**config.mk**
```make
export PLATFORM = ihp-sg13g2
export DESIGN_NAME = uart_rx_deframer_flat
export DESIGN_NICKNAME = d
export VERILOG_FILES = /design/src/rtl/uart_pkg.sv /design/src/rtl/uart_rx_deframer_if.sv /design/src/rtl/uart_sync2.sv /design/src/rtl/uart_rx_deframer.sv /design/src/flat_wrapper.sv
export SDC_FILE = /design/constraint.sdc
export NUM_CORES = 1
export LEC_CHECK = 0
export BUFFER_PORTS_ARGS = -buffer_cell sg13g2_buf_2
export CAP_MARGIN = 20
export CORE_UTILIZATION = 56
export CTS_CLUSTER_DIAMETER = 150
export CTS_CLUSTER_SIZE = 7
export DETAILED_ROUTE_END_ITERATION = 12
export GPL_TIMING_DRIVEN = 0
export HOLD_SLACK_MARGIN = 0.08
export PLACE_DENSITY = 0.87
export SYNTH_ARGS = -nofsm -noshare
export SYNTH_HDL_FRONTEND = slang
export SYNTH_SLANG_ARGS = --single-unit
```
**constraint.sdc**
```tcl
create_clock -name Clk -period 1.6 [get_ports Clk]
set_clock_uncertainty 0.05 [all_clocks]
set_input_delay 0.08 -clock Clk [delete_from_list [all_inputs] [get_ports Clk]]
set_output_delay 0.08 -clock Clk [all_outputs]
set_load 0.02 [all_outputs]
```
**src/rtl/uart_pkg.sv**
```systemverilog
// Shared UART definitions: receive FSM states and error-vector bit positions.
// The transmitter and BIST blocks import the same names.
package uart_pkg;

  typedef enum logic [2:0] {
    IDLE,
    DATA,
    PARITY,
    STOP,
    BREAK_WAIT
  } uart_state_e;

  localparam int ERR_BREAK  = 0;
  localparam int ERR_PARITY = 1;
  localparam int ERR_FRAME  = 2;

  function automatic int max_int(input int a, input int b);
    return (a > b) ? a : b;
  endfunction

  function automatic logic [2:0] err_vec(input logic brk, input logic par, input logic frm);
    logic [2:0] e;
    e             = '0;
    e[ERR_BREAK]  = brk;
    e[ERR_PARITY] = par;
    e[ERR_FRAME]  = frm;
    return e;
  endfunction

endpackage

```
**src/rtl/uart_rx_deframer_if.sv**
```systemverilog
// Serial inputs and word/status outputs of the UART receive deframer.
// slave is the deframer side; master is the driver/monitor side.
interface uart_rx_deframer_if #(
  parameter int DATA_BITS = 8
);
  logic                 Rx;
  logic                 Loop_In;
  logic                 BIST_Mode;
  logic                 FIFO_Full;
  logic [DATA_BITS-1:0] Rx_Data;
  logic                 Rx_Valid;
  logic                 BIST_Valid;
  logic [2:0]           Rx_Error;
  logic                 Rx_Busy;
  logic                 RTS;

  modport slave (
    input  Rx, Loop_In, BIST_Mode, FIFO_Full,
    output Rx_Data, Rx_Valid, BIST_Valid, Rx_Error, Rx_Busy, RTS
  );

  modport master (
    output Rx, Loop_In, BIST_Mode, FIFO_Full,
    input  Rx_Data, Rx_Valid, BIST_Valid, Rx_Error, Rx_Busy, RTS
  );
endinterface

```
**src/rtl/uart_sync2.sv**
```systemverilog
// Two-flop synchronizer; both flops load RESET_VAL so the output starts
// at the line's idle level.
module uart_sync2 #(
  parameter logic RESET_VAL = 1'b0
) (
  input  logic clk_i,
  input  logic rst_i,
  input  logic d_i,
  output logic q_o
);
  logic meta_q;
  logic sync_q;

  always_ff @(posedge clk_i or posedge rst_i) begin
    if (rst_i) begin
      meta_q <= RESET_VAL;
      sync_q <= RESET_VAL;
    end else begin
      meta_q <= d_i;
      sync_q <= meta_q;
    end
  end

  assign q_o = sync_q;
endmodule

```
**src/rtl/uart_rx_deframer.sv**
```systemverilog
// UART receive deframer: one bit per clock, MSB-first data, optional even
// parity, break/parity/frame checks, strobes to the FIFO or BIST comparator.
module uart_rx_deframer
  import uart_pkg::*;
#(
  parameter int DATA_BITS  = 8,
  parameter int PARITY_BIT = 1,
  parameter int STOP_BITS  = 2
) (
  input  logic               Clk,
  input  logic               Rst,
  uart_rx_deframer_if.slave  bus
);
  localparam int MAX_BITS = max_int(DATA_BITS, STOP_BITS);
  localparam int CNT_W    = (MAX_BITS > 1) ? $clog2(MAX_BITS) : 1;

  uart_state_e          state_q;
  logic [CNT_W-1:0]     cnt_q;
  logic [DATA_BITS-1:0] shreg_q;
  logic [DATA_BITS-1:0] data_q;
  logic                 par_q;
  logic                 par_err_q;
  logic                 frame_q;
  logic                 any_one_q;
  logic                 bist_q;
  logic                 rx_valid_q;
  logic                 bist_valid_q;
  logic                 busy_q;
  logic                 rts_q;
  logic [2:0]           err_q;
  logic                 src_sel;
  logic                 src;
  logic                 rx_s;

  // Mid-frame the source stays on the mode latched at the start bit.
  assign src_sel = (state_q == IDLE) ? bus.BIST_Mode : bist_q;
  assign src     = src_sel ? bus.Loop_In : bus.Rx;

  uart_sync2 #(.RESET_VAL(1'b1)) u_sync (
    .clk_i (Clk),
    .rst_i (Rst),
    .d_i   (src),
    .q_o   (rx_s)
  );

  always_ff @(posedge Clk or posedge Rst) begin
    if (Rst) begin
      state_q      <= IDLE;
      cnt_q        <= '0;
      shreg_q      <= '0;
      data_q       <= '0;
      par_q        <= 1'b0;
      par_err_q    <= 1'b0;
      frame_q      <= 1'b0;
      any_one_q    <= 1'b0;
      bist_q       <= 1'b0;
      rx_valid_q   <= 1'b0;
      bist_valid_q <= 1'b0;
      busy_q       <= 1'b0;
      rts_q        <= 1'b0;
      err_q        <= '0;
    end else begin
      rx_valid_q   <= 1'b0;
      bist_valid_q <= 1'b0;
      rts_q        <= ~bus.FIFO_Full;
      case (state_q)
        IDLE: begin
          if (!rx_s) begin
            state_q   <= DATA;
            busy_q    <= 1'b1;
            cnt_q     <= CNT_W'(DATA_BITS - 1);
            par_q     <= 1'b0;
            par_err_q <= 1'b0;
            frame_q   <= 1'b0;
            any_one_q <= 1'b0;
            bist_q    <= bus.BIST_Mode;
          end
        end
        DATA: begin
          shreg_q   <= (shreg_q << 1) | DATA_BITS'(rx_s);
          par_q     <= par_q ^ rx_s;
          any_one_q <= any_one_q | rx_s;
          if (cnt_q == '0) begin
            if (PARITY_BIT != 0) begin
              state_q <= PARITY;
            end else begin
              state_q <= STOP;
              cnt_q   <= CNT_W'(STOP_BITS - 1);
            end
          end else begin
            cnt_q <= cnt_q - 1'b1;
          end
        end
        PARITY: begin
          par_err_q <= rx_s ^ par_q;
          any_one_q <= any_one_q | rx_s;
          state_q   <= STOP;
          cnt_q     <= CNT_W'(STOP_BITS - 1);
        end
        STOP: begin
          if (!rx_s) frame_q <= 1'b1;
          any_one_q <= any_one_q | rx_s;
          if (cnt_q == '0) begin
            // An all-zero frame is a break: error only, data and strobes untouched.
            if (!any_one_q && !rx_s) begin
              state_q <= BREAK_WAIT;
              err_q   <= err_vec(1'b1, 1'b0, 1'b0);
            end else begin
              state_q      <= IDLE;
              busy_q       <= 1'b0;
              data_q       <= shreg_q;
              err_q        <= err_vec(1'b0, par_err_q, frame_q | ~rx_s);
              rx_valid_q   <= ~bist_q;
              bist_valid_q <= bist_q;
            end
          end else begin
            cnt_q <= cnt_q - 1'b1;
          end
        end
        BREAK_WAIT: begin
          if (rx_s) begin
            state_q <= IDLE;
            busy_q  <= 1'b0;
          end
        end
        default: begin
          state_q <= IDLE;
          busy_q  <= 1'b0;
        end
      endcase
    end
  end

  assign bus.Rx_Data    = data_q;
  assign bus.Rx_Valid   = rx_valid_q;
  assign bus.BIST_Valid = bist_valid_q;
  assign bus.Rx_Error   = err_q;
  assign bus.Rx_Busy    = busy_q;
  assign bus.RTS        = rts_q;
endmodule

```
**src/flat_wrapper.sv**
```systemverilog
// flat-port wrapper written by rule: the top's interface ports become plain ports
module uart_rx_deframer_flat import uart_pkg::*;
#(
  parameter int DATA_BITS  = 8,
  parameter int PARITY_BIT = 1,
  parameter int STOP_BITS  = 2
)
  (Clk, Rst, bus_Rx, bus_Loop_In, bus_BIST_Mode, bus_FIFO_Full, bus_Rx_Data, bus_Rx_Valid, bus_BIST_Valid, bus_Rx_Error, bus_Rx_Busy, bus_RTS);
  uart_rx_deframer_if #(.DATA_BITS(DATA_BITS)) bus_i ();
  input  logic Clk;
  input  logic Rst;
  input wire logic [$bits(bus_i.Rx)-1:0] bus_Rx;
  input wire logic [$bits(bus_i.Loop_In)-1:0] bus_Loop_In;
  input wire logic [$bits(bus_i.BIST_Mode)-1:0] bus_BIST_Mode;
  input wire logic [$bits(bus_i.FIFO_Full)-1:0] bus_FIFO_Full;
  output wire logic [$bits(bus_i.Rx_Data)-1:0] bus_Rx_Data;
  output wire logic [$bits(bus_i.Rx_Valid)-1:0] bus_Rx_Valid;
  output wire logic [$bits(bus_i.BIST_Valid)-1:0] bus_BIST_Valid;
  output wire logic [$bits(bus_i.Rx_Error)-1:0] bus_Rx_Error;
  output wire logic [$bits(bus_i.Rx_Busy)-1:0] bus_Rx_Busy;
  output wire logic [$bits(bus_i.RTS)-1:0] bus_RTS;
  assign bus_i.Rx = bus_Rx;
  assign bus_i.Loop_In = bus_Loop_In;
  assign bus_i.BIST_Mode = bus_BIST_Mode;
  assign bus_i.FIFO_Full = bus_FIFO_Full;
  assign bus_Rx_Data = bus_i.Rx_Data;
  assign bus_Rx_Valid = bus_i.Rx_Valid;
  assign bus_BIST_Valid = bus_i.BIST_Valid;
  assign bus_Rx_Error = bus_i.Rx_Error;
  assign bus_Rx_Busy = bus_i.Rx_Busy;
  assign bus_RTS = bus_i.RTS;
  uart_rx_deframer #(.DATA_BITS(DATA_BITS), .PARITY_BIT(PARITY_BIT), .STOP_BITS(STOP_BITS)) u_core (.Clk(Clk), .Rst(Rst), .bus(bus_i));
endmodule
```
==> flow_results.org, run 1 <==
** Floorplan
- Die span in x :: 106.5 um
- Core Footprint :: a little under 0.005 mm^2
- Die Y :: approximately 110 um
- Floorplan row count :: 18
- Well-tap cell count :: 0
- Count of boundary I/O pins :: 21
- The initial utilization of the core area, before any placement, comes to slightly below 60%.
- The die covers 0.01133 mm^2.

** Drt
- Wire length on Metal3 :: roughly 1.8 mm
- The count of nets left with antenna violations once routing finished came out at 0.
- Overall via count from detail_route :: 1199
- Router iterations before antenna repair :: 4
- Total routed wirelength :: just under 5 mm
- The first routing iteration left approximately 100 violations.
- Metal4 Routed Length :: ~280 um
- Using the TritonRoute via totals, the vias-per-cell ratio works out to roughly 6.4.
- For this block, wires on Metal2 add up to around 2.9 mm.
- For this run, design rule violations remaining after detail routing come to 0.
- DR WL/cell :: 26.67 um

** Clock network
- Clk slew on worst S/H paths :: around 40 ps
- Resize count post-CTS :: 0
- Clock root buffer :: sg13g2_buf_4
- Clock tree from TritonCTS :: built
- Clock tree synthesis found a total of 36 sinks.
- The H-tree was split into 3 levels.
- In this run the deepest clock path goes through 2 buffers.
- The clock reaches the later pin of the worst-skew pair after approximately 220 ps.
- Total CTS buffers :: 9

** STA
- For this run, the top clock speed supported by timing is a little under 700 MHz.
- Final Setup Violations :: 0
- For the pin with the worst max-slew slack, the measured transition is 256.2 ps.
- Sum Neg Setup Slack :: 0 ps
- The count of endpoints failing hold in the final timing report is 0.
- The max-fanout violation count was 0.
- The worst pin sits at a relative slew slack of 89.78%.
- Post-route fraction of the period consumed by the critical path :: 91.25%
- Setup repair after global routing left no endpoint under its margin.
- The worst path in the final design needs a cycle of between 1000 and 1500 ps, including I/O delays and setup.
- Final worst setup slack :: between 100 and 150 ps
- The count of final max-slew check failures came to 0.

** Placement
- Prior to clock tree synthesis, the placed netlist has a worst setup slack of roughly 64 ps.
- Count of input and output buffers :: 20
- Post-detailed-placement half-perimeter wirelength :: approximately 3.4 mm
- The congestion estimate from routability-driven global placement came to around 0.44.

** Yosys
- Share of the synthesized area in compound gates (AO/OA/AOI/OAI) :: between 8 and 9%
- After synthesis, the share of cell area in mux cells is 12.69%.
- In this run, distinct cell masters in the synthesized netlist total 24.
- Register area share after synthesis :: a little over 60%
- For this run, the number of Yosys warnings is 1.
- Cell taking the most area after synthesis :: sg13g2_dfrbpq_1
- Top cells by area, synth :: sg13g2_dfrbpq_1 (62%), sg13g2_mux2_1 (13%), sg13g2_o21ai_1 (5.1%)
- Area share of and/or/nand/nor cells after synthesis :: 10.34%
- After technology mapping, the gate count stands at roughly 140.
- Post-synth net total :: about 140
- The average instance in the mapped netlist occupies 21.18 um^2.
- Largest family of logic cells by synthesized area :: multiplexers
- The synthesized netlist occupies a cell area of between 0.002 and 0.003 mm^2.
- Counting flops and latches in the post-synthesis netlist gives 36.
- After Yosys synthesis, XOR and XNOR cells account for 1.015% of the synthesized area.
- Area share of the largest cell type after synthesis :: 61.68%

** Status
- The flow ran to the end, and the final reports show no timing, DRC or antenna violations.

** Power and ir drop
- In this run the static leakage power is approximately 120 nW.
- Power after layout :: between 3 and 4 mW
- Power Density :: 1010 mW/mm^2
- VDD sags by at most around 0.0032 V.

** Run
- Number of maximum-capacitance constraint violations :: 0

** Global route
- Pin count of the biggest net entering global routing :: 9
- The number of global-route vias before repair was ~1200.
- Tot GR Track Use :: 6.913%
- Overflow after GRT :: 0
- The initial antenna violation count came to 0.
- The first global-routing pass estimated 8.107 mm of wire.

** Worst setup path
- CP Max Fanout :: 8
- Required @ worst endpoint :: approximately 1700 ps
- Reg2Reg Depth :: 7
- For this run, the slowest stage of the critical path takes 220 ps.
- Worst Setup Start Kind :: flip-flop
- Highest-delay cell along the critical path :: sg13g2_mux2_1
- Family with the most delay on the worst path :: simple AND/OR/NAND/NOR gates
- Crit path arrival time :: 1510 ps
- Count of cell instances traversed by the critical path :: 7
- The signal on the critical path passes through buf_8, nand3b_1, nor4_2, and2_1, buf_8, buf_1, mux2_1.
- In this design, the critical path's most frequently occurring cell is sg13g2_buf_8.
- The worst setup path is captured at a flip-flop.
- Together, buffers and inverters on the worst path number 3.
- Critical setup path kind :: reg2reg

** Layout
- Share of final-layout standard cells stronger than drive strength 1 :: between 10% and 20%
- Compared with the post-synthesis result, the final layout area differs by 17.51%.
- Net count, final :: 190
- Antenna diode instance count :: 0

** Hold path
- Number of cells on the worst hold path :: 0
- The path class of the tightest hold or removal check is reg2reg.
kinds of logic after synthesis:
logic type	Yosys count
DFF	36
and+or+nand+nor	33
AOI/OAI and AO/OA	25
muxes	20
buffers and inverters	19
xor gates and xnor gates	2
worst paths after layout:
kind | from | endpoint | slack [ps]
worst max-delay path | u_core.state_q[2] | u_core.bus.Rx_Data[5] | 140
worst min register to register | u_core.u_sync.meta_q | u_core.u_sync.q_o | 150
min in group asynchronous | Rst | u_core.frame_q | 190
worst max register to register | u_core.state_q[2] | u_core.bus.Rx_Data[5] | 140
max in group asynchronous | Rst | u_core.u_sync.meta_q | 880
worst min-delay path | u_core.u_sync.meta_q | u_core.u_sync.q_o | 150
metrics by stage:
| stage | area (um^2) | util, % | hold slack, ps | instances |
|---|---|---|---|---|
| 6_report | 3360 | 69.52 | 145.8 | 186 |
| 5_1_grt | 3360 | 69.52 | 158.8 | 186 |
| 4_1_cts | 3346 | 69.22 | 148.4 | 184 |
| 3_5_place_dp | 3128 | 64.71 | 139.9 | 167 |
| 3_3_place_gp | 3041 | 62.91 | 136.6 | 155 |
| 2_1_floorplan | 2859 | - | 80.84 | 135 |
flip-flops by register name, summed over array words and instances, names as in the netlist:
name / cells
u_core.par_q: 1
u_core.shreg_q: 8
u_core.bus.Rx_Data: 8
u_core.par_err_q: 1
u_core.cnt_q: 3
u_core.bus.Rx_Busy: 1
u_core.bus.BIST_Valid: 1
u_core.bus.RTS: 1
u_core.bus.Rx_Error: 3
u_core.u_sync.q_o: 1
u_core.state_q: 3
u_core.u_sync.meta_q: 1
u_core.bus.Rx_Valid: 1
u_core.any_one_q: 1
u_core.bist_q: 1
u_core.frame_q: 1
report_power, final:
part / switching, mW / internal [mW]
sequential: 0.183 / 1.76
combinational: 0.504 / 0.525
clock: 0.212 / 0.214
timing repair:
| item | CTS | global route |
|---|---|---|
| setup buffers | 0 | 2 |
| hold endpoints to repair | 3 | 0 |
| setup endpoints to repair | 0 | 8 |
| hold buffers | 4 | 0 |
layout by cell type, fill, tap and decap left out, drive strengths merged:
master       count
a22oi            3
nand3            1
mux2            20
buf             49
nand2            7
a21oi            3
and2             2
nor2            10
nand3b           1
o21ai           16
nor4             3
dfrbpq          36
xor2             1
a21o             2
a221oi           1
nor3             3
xnor2            1
and3             1
nor2b            1
nand2b           4
dlygate4sd3      4
inv             17
metal layers:
| layer | share of wire [%] | GRT usage (%) |
|---|---|---|
| Metal2 | 57 | 19.84 |
| Metal3 | 37 | 9.028 |
| Metal4 | 5.5 | 0.1737 |
| Metal5 | 0 | 0 |
area by class of cell:
| type | instances | area (um^2) |
|---|---|---|
| clock buffers | 9 | 130.6 |
| flip-flops and latches | 36 | 1764 |
| repair buffers | 38 | 348.4 |
| clock inverters | 4 | 21.77 |
| fillers | 208 | 1473 |
| plain buffers | 6 | 92.53 |
| inverters | 13 | 70.76 |
| multi-input cells | 80 | 932.6 |
worst register-to-register path: cells and delay by family (launching register included):
family,cells,stage delay (ps)
AND/OR/NAND/NOR,3,510
buffers and inverters,3,370
multiplexers,1,220
flip-flops,1,190
cell usage after synthesis:
cell and number:
sg13g2_xor2_1 1, sg13g2_a22oi_1 3, sg13g2_a21o_1 2, sg13g2_buf_1 3
sg13g2_nor4_1 2, sg13g2_a221oi_1 1, sg13g2_inv_1 13, sg13g2_nor4_2 1
sg13g2_dfrbpq_1 36, sg13g2_and2_1 2, sg13g2_nor2_2 1, sg13g2_mux2_1 20
sg13g2_nand3b_1 1, sg13g2_nand2b_1 4, sg13g2_nor2_1 9, sg13g2_buf_8 3
sg13g2_nor2b_1 1, sg13g2_and3_1 1, sg13g2_a21oi_1 3, sg13g2_nand3_1 1
sg13g2_nand2_1 7, sg13g2_o21ai_1 16, sg13g2_nor3_1 3, sg13g2_xnor2_1 1
(Power assumes the default switching activity.)
==> inputs of run 2 (changes only) <==
--- a/config.mk
+++ b/config.mk
@@ -13,7 +13,7 @@
 export DETAILED_ROUTE_END_ITERATION = 12
 export GPL_TIMING_DRIVEN = 0
 export HOLD_SLACK_MARGIN = 0.08
-export PLACE_DENSITY = 0.87
+export PLACE_DENSITY = 0.78
 export SYNTH_ARGS = -nofsm -noshare
 export SYNTH_HDL_FRONTEND = slang
 export SYNTH_SLANG_ARGS = --single-unit
==> run 2 against run 1 <==
Final cell count down 0.54%. Critical path depth increased by 1. Register-to-register slack got worse by 20 ps. Fmax is 1.0% lower. Total power shrank 1.1%. Hold slack better by 9.2 ps. Non-clock buffer count decreased by 1. Via count fell by 7.9%. First-iteration DRC count decreased by 53%. Count of clock-buffer cells in the layout did not move. Sequential power hardly changed. Core utilization fell by 0.11 points. Highest routed layer unchanged.
==> flow_results.org, run 2 (synthesis results as in run 1) <==
** Status
- Result of the run :: finished clean (unchanged)

** Layout
- Share of final-layout standard cells stronger than drive strength 1 :: 18.92% (was 18.28%)
- The synthesis-to-layout area growth was 17.32% (was 17.51%).
- Most frequent standard cell in the layout excluding fill and tap cells :: sg13g2_dfrbpq_1 (unchanged)
- The total inserted antenna cells was 0 (unchanged).
- Net count, final :: 189 (was 190)
- Fillers :: 213 (was 208)
- Leading cell types in the layout, fill and taps excluded: sg13g2_dfrbpq_1 (36), sg13g2_buf_2 (21), sg13g2_mux2_1 (20), sg13g2_inv_1 (17), sg13g2_o21ai_1 (16) (was sg13g2_dfrbpq_1 (36), sg13g2_mux2_1 (20), sg13g2_buf_2 (20), sg13g2_buf_1 (17), sg13g2_inv_1 (17)).
- Post-route core utilization :: 69.41% (was 69.52%)

** Clock network
- Clock insertion delay at the later pin of the skew report :: 220 ps (about the same)
- The CTS tree is built (unchanged).
- Clock root buffer :: sg13g2_buf_4 (unchanged)
- The clock slew at the register clock pins of the worst setup and hold paths was 40 ps (about the same).
- The buffer levels on the longest clock path is 2 (unchanged).
- Num Clock Sinks :: 36 (unchanged)
- The TritonCTS buffer count was 9 (unchanged).
- Maximum level of the CTS H-tree :: 3 (unchanged)
- The number of cells upsized or downsized after cts came to 0 (unchanged).

** Power and ir drop
- Power Density :: 1000 mW/mm^2 (was 1010 mW/mm^2)
- Standby leakage power :: 116.4 nW (was 117.2 nW)
- The maximum resistive drop on vdd came to 0.005460 V (was 0.003183 V).

** STA
- Hold Fails Final Rpt :: 0 (unchanged)
- Final Slew Violations :: 0 (unchanged)
- The timing-limited maximum frequency was 677.8 MHz (was 685.0 MHz).
- The slew at the pin with the worst max-slew slack was 259.4 ps (was 256.2 ps).
- Setup repair after global routing missed its margin :: false (unchanged)
- The max-fanout violation count was 0 (unchanged).
- The minimum clock period after layout was 1475 ps (was 1460 ps).
- The accumulated negative setup slack was 0 ps (unchanged).
- The final cycle utilization of the critical path was 92.21% (was 91.25%).
- The normalized max-slew margin was 89.65% (was 89.78%).
- The number of setup violations in the final report is 0 (unchanged).
- Final worst setup slack :: 124.6 ps (was 140.1 ps)

** Global route
- Pin count of the biggest net entering global routing :: 9 (unchanged)
- First-pass GRT wire length :: 7.034 mm (was 8.107 mm)
- Tot GR Track Use :: 5.964% (was 6.913%)
- The number of global-route vias before repair was 1123 (was 1213).
- The initial antenna violation count is 0 (unchanged).
- The total global routing overflow came to 0 (unchanged).

** Drt
- The number of nets with antenna violations after routing is 0 (unchanged).
- The count of vias placed by the detailed router was 1104 (was 1199).
- The overall routed net length is 4.434 mm (was 4.960 mm).
- The number of DRC violations after detailed routing is 0 (unchanged).
- The via-per-instance ratio came to 5.968 (was 6.446).
- DR WL/cell :: 23.97 um (was 26.67 um)
- Iteration-0 DRC count of the detailed router :: 48 (was 103)
- The number of search-and-repair iterations in the first detailed-routing pass came to 4 (unchanged).

** Placement
- The placer congestion estimate came to 0.4355 (was 0.4409).
- Count of input and output buffers :: 20 (unchanged)
- Pre-CTS setup slack :: 84.12 ps (was 63.50 ps)
- The half-perimeter wire length after detailed placement is 3.302 mm (was 3.385 mm).

** Worst setup path
- CP bufs+invs :: 4 (was 3)
- The required time of the critical path came to 1650 ps (about the same).
- The startpoint type of the worst setup path was a flip-flop (unchanged).
- Delay of the slowest critical-path stage :: 210 ps (was 220 ps)
- Crit path capture type :: flip-flop (unchanged)
- Critical setup path kind :: reg2reg (unchanged)
- Family with the most delay on the worst path :: buffers and inverters (was simple AND/OR/NAND/NOR gates)
- CP Max Fanout :: 8 (unchanged)
- The critical path's most frequent cell was sg13g2_buf_8 (unchanged).
- Crit path arrival time :: 1520 ps (was 1510 ps)
- Critical Path, Cell by Cell: buf_8, nand3b_1, nor4_2, buf_2, and2_1, buf_8, buf_1, mux2_1 (was buf_8, nand3b_1, nor4_2, and2_1, buf_8, buf_1, mux2_1).
- The standard cell with the maximum stage delay on the critical path is sg13g2_mux2_1 (unchanged).

** Floorplan
- Core Footprint :: 0.004834 mm^2 (unchanged)
- Die Y :: 106.5 um (unchanged)
- The area of the die is 0.01133 mm^2 (unchanged).
- Die span in x :: 106.5 um (unchanged)
- The count of standard-cell rows was 18 (unchanged).
- Well-tap cell count :: 0 (unchanged)
- Count of boundary I/O pins :: 21 (unchanged)
- The starting utilization of the core area came to 59.16% (unchanged).

** Hold path
- The worst min-delay path category is reg2reg (unchanged).

** Run
- The number of violations of the max-capacitance limit is 0 (unchanged).
run 2: changes by cell type in the layout (fill, tap and decap cells not counted):
| cell | delta |
|---|---|
| sg13g2_buf_1 | -2 |
| sg13g2_buf_2 | +1 |
run 2: timing repair:
action,in CTS,in global routing
hold endpoints to repair,3,0
hold buffers,4,0
endpoints found under the setup margin,0,6
setup buffers,0,3
run 2: final cells by class:
cell class,instances,area (um^2),area share [%]
Timing Repair Buffer,37,342.9,10.22
Clock buffer,9,130.6,3.894
Buffer,6,92.53,2.758
Inverter,13,70.76,2.109
Sequential cell,36,1764,52.57
Clock inverter,4,21.77,0.6490
Multi-Input combinational cell,80,932.6,27.80
run 2: through the flow:
stage / cell area, um^2 / hold slack [ps] / total power [mW] / std cells
3_5_place_dp: 3114 / 142.9 / 2.930 / 165
6_report: 3355 / 155.0 / 3.356 / 185
5_1_grt: 3355 / 170.1 / 3.536 / 185
3_3_place_gp: 3041 / 139.1 / 2.855 / 155
4_1_cts: 3331 / 157.8 / 3.364 / 182
2_1_floorplan: 2859 / 80.84 / 2.625 / 135
run 2: report_power, final:
part | switching [mW] | internal (mW)
Sequential | 0.172 | 1.76
Combinational | 0.483 | 0.529
Clock | 0.204 | 0.213
Total | 0.859 | 2.50
run 2: metal layers:
metal   up-vias  routed length [um]  track usage, %
Metal1      586                   -               -
Metal2      506                2600           16.67
Metal3       12                1782           8.240
Metal4        0                  51               0
Metal5        -                   0               0
run 2: path summary, 6_finish.rpt:
path,from,to,slack [ps],cells after the start
setup / recovery,u_core.state_q[2],u_core.bus.Rx_Data[2],120,8
setup reg to reg,u_core.state_q[2],u_core.bus.Rx_Data[2],120,8
min in group asynchronous,Rst,u_core.state_q[1],250,3
max in group asynchronous,Rst,u_core.bus.Rx_Data[5],940,4
hold / removal,u_core.u_sync.meta_q,u_core.u_sync.q_o,150,0
hold reg to reg,u_core.u_sync.meta_q,u_core.u_sync.q_o,150,0
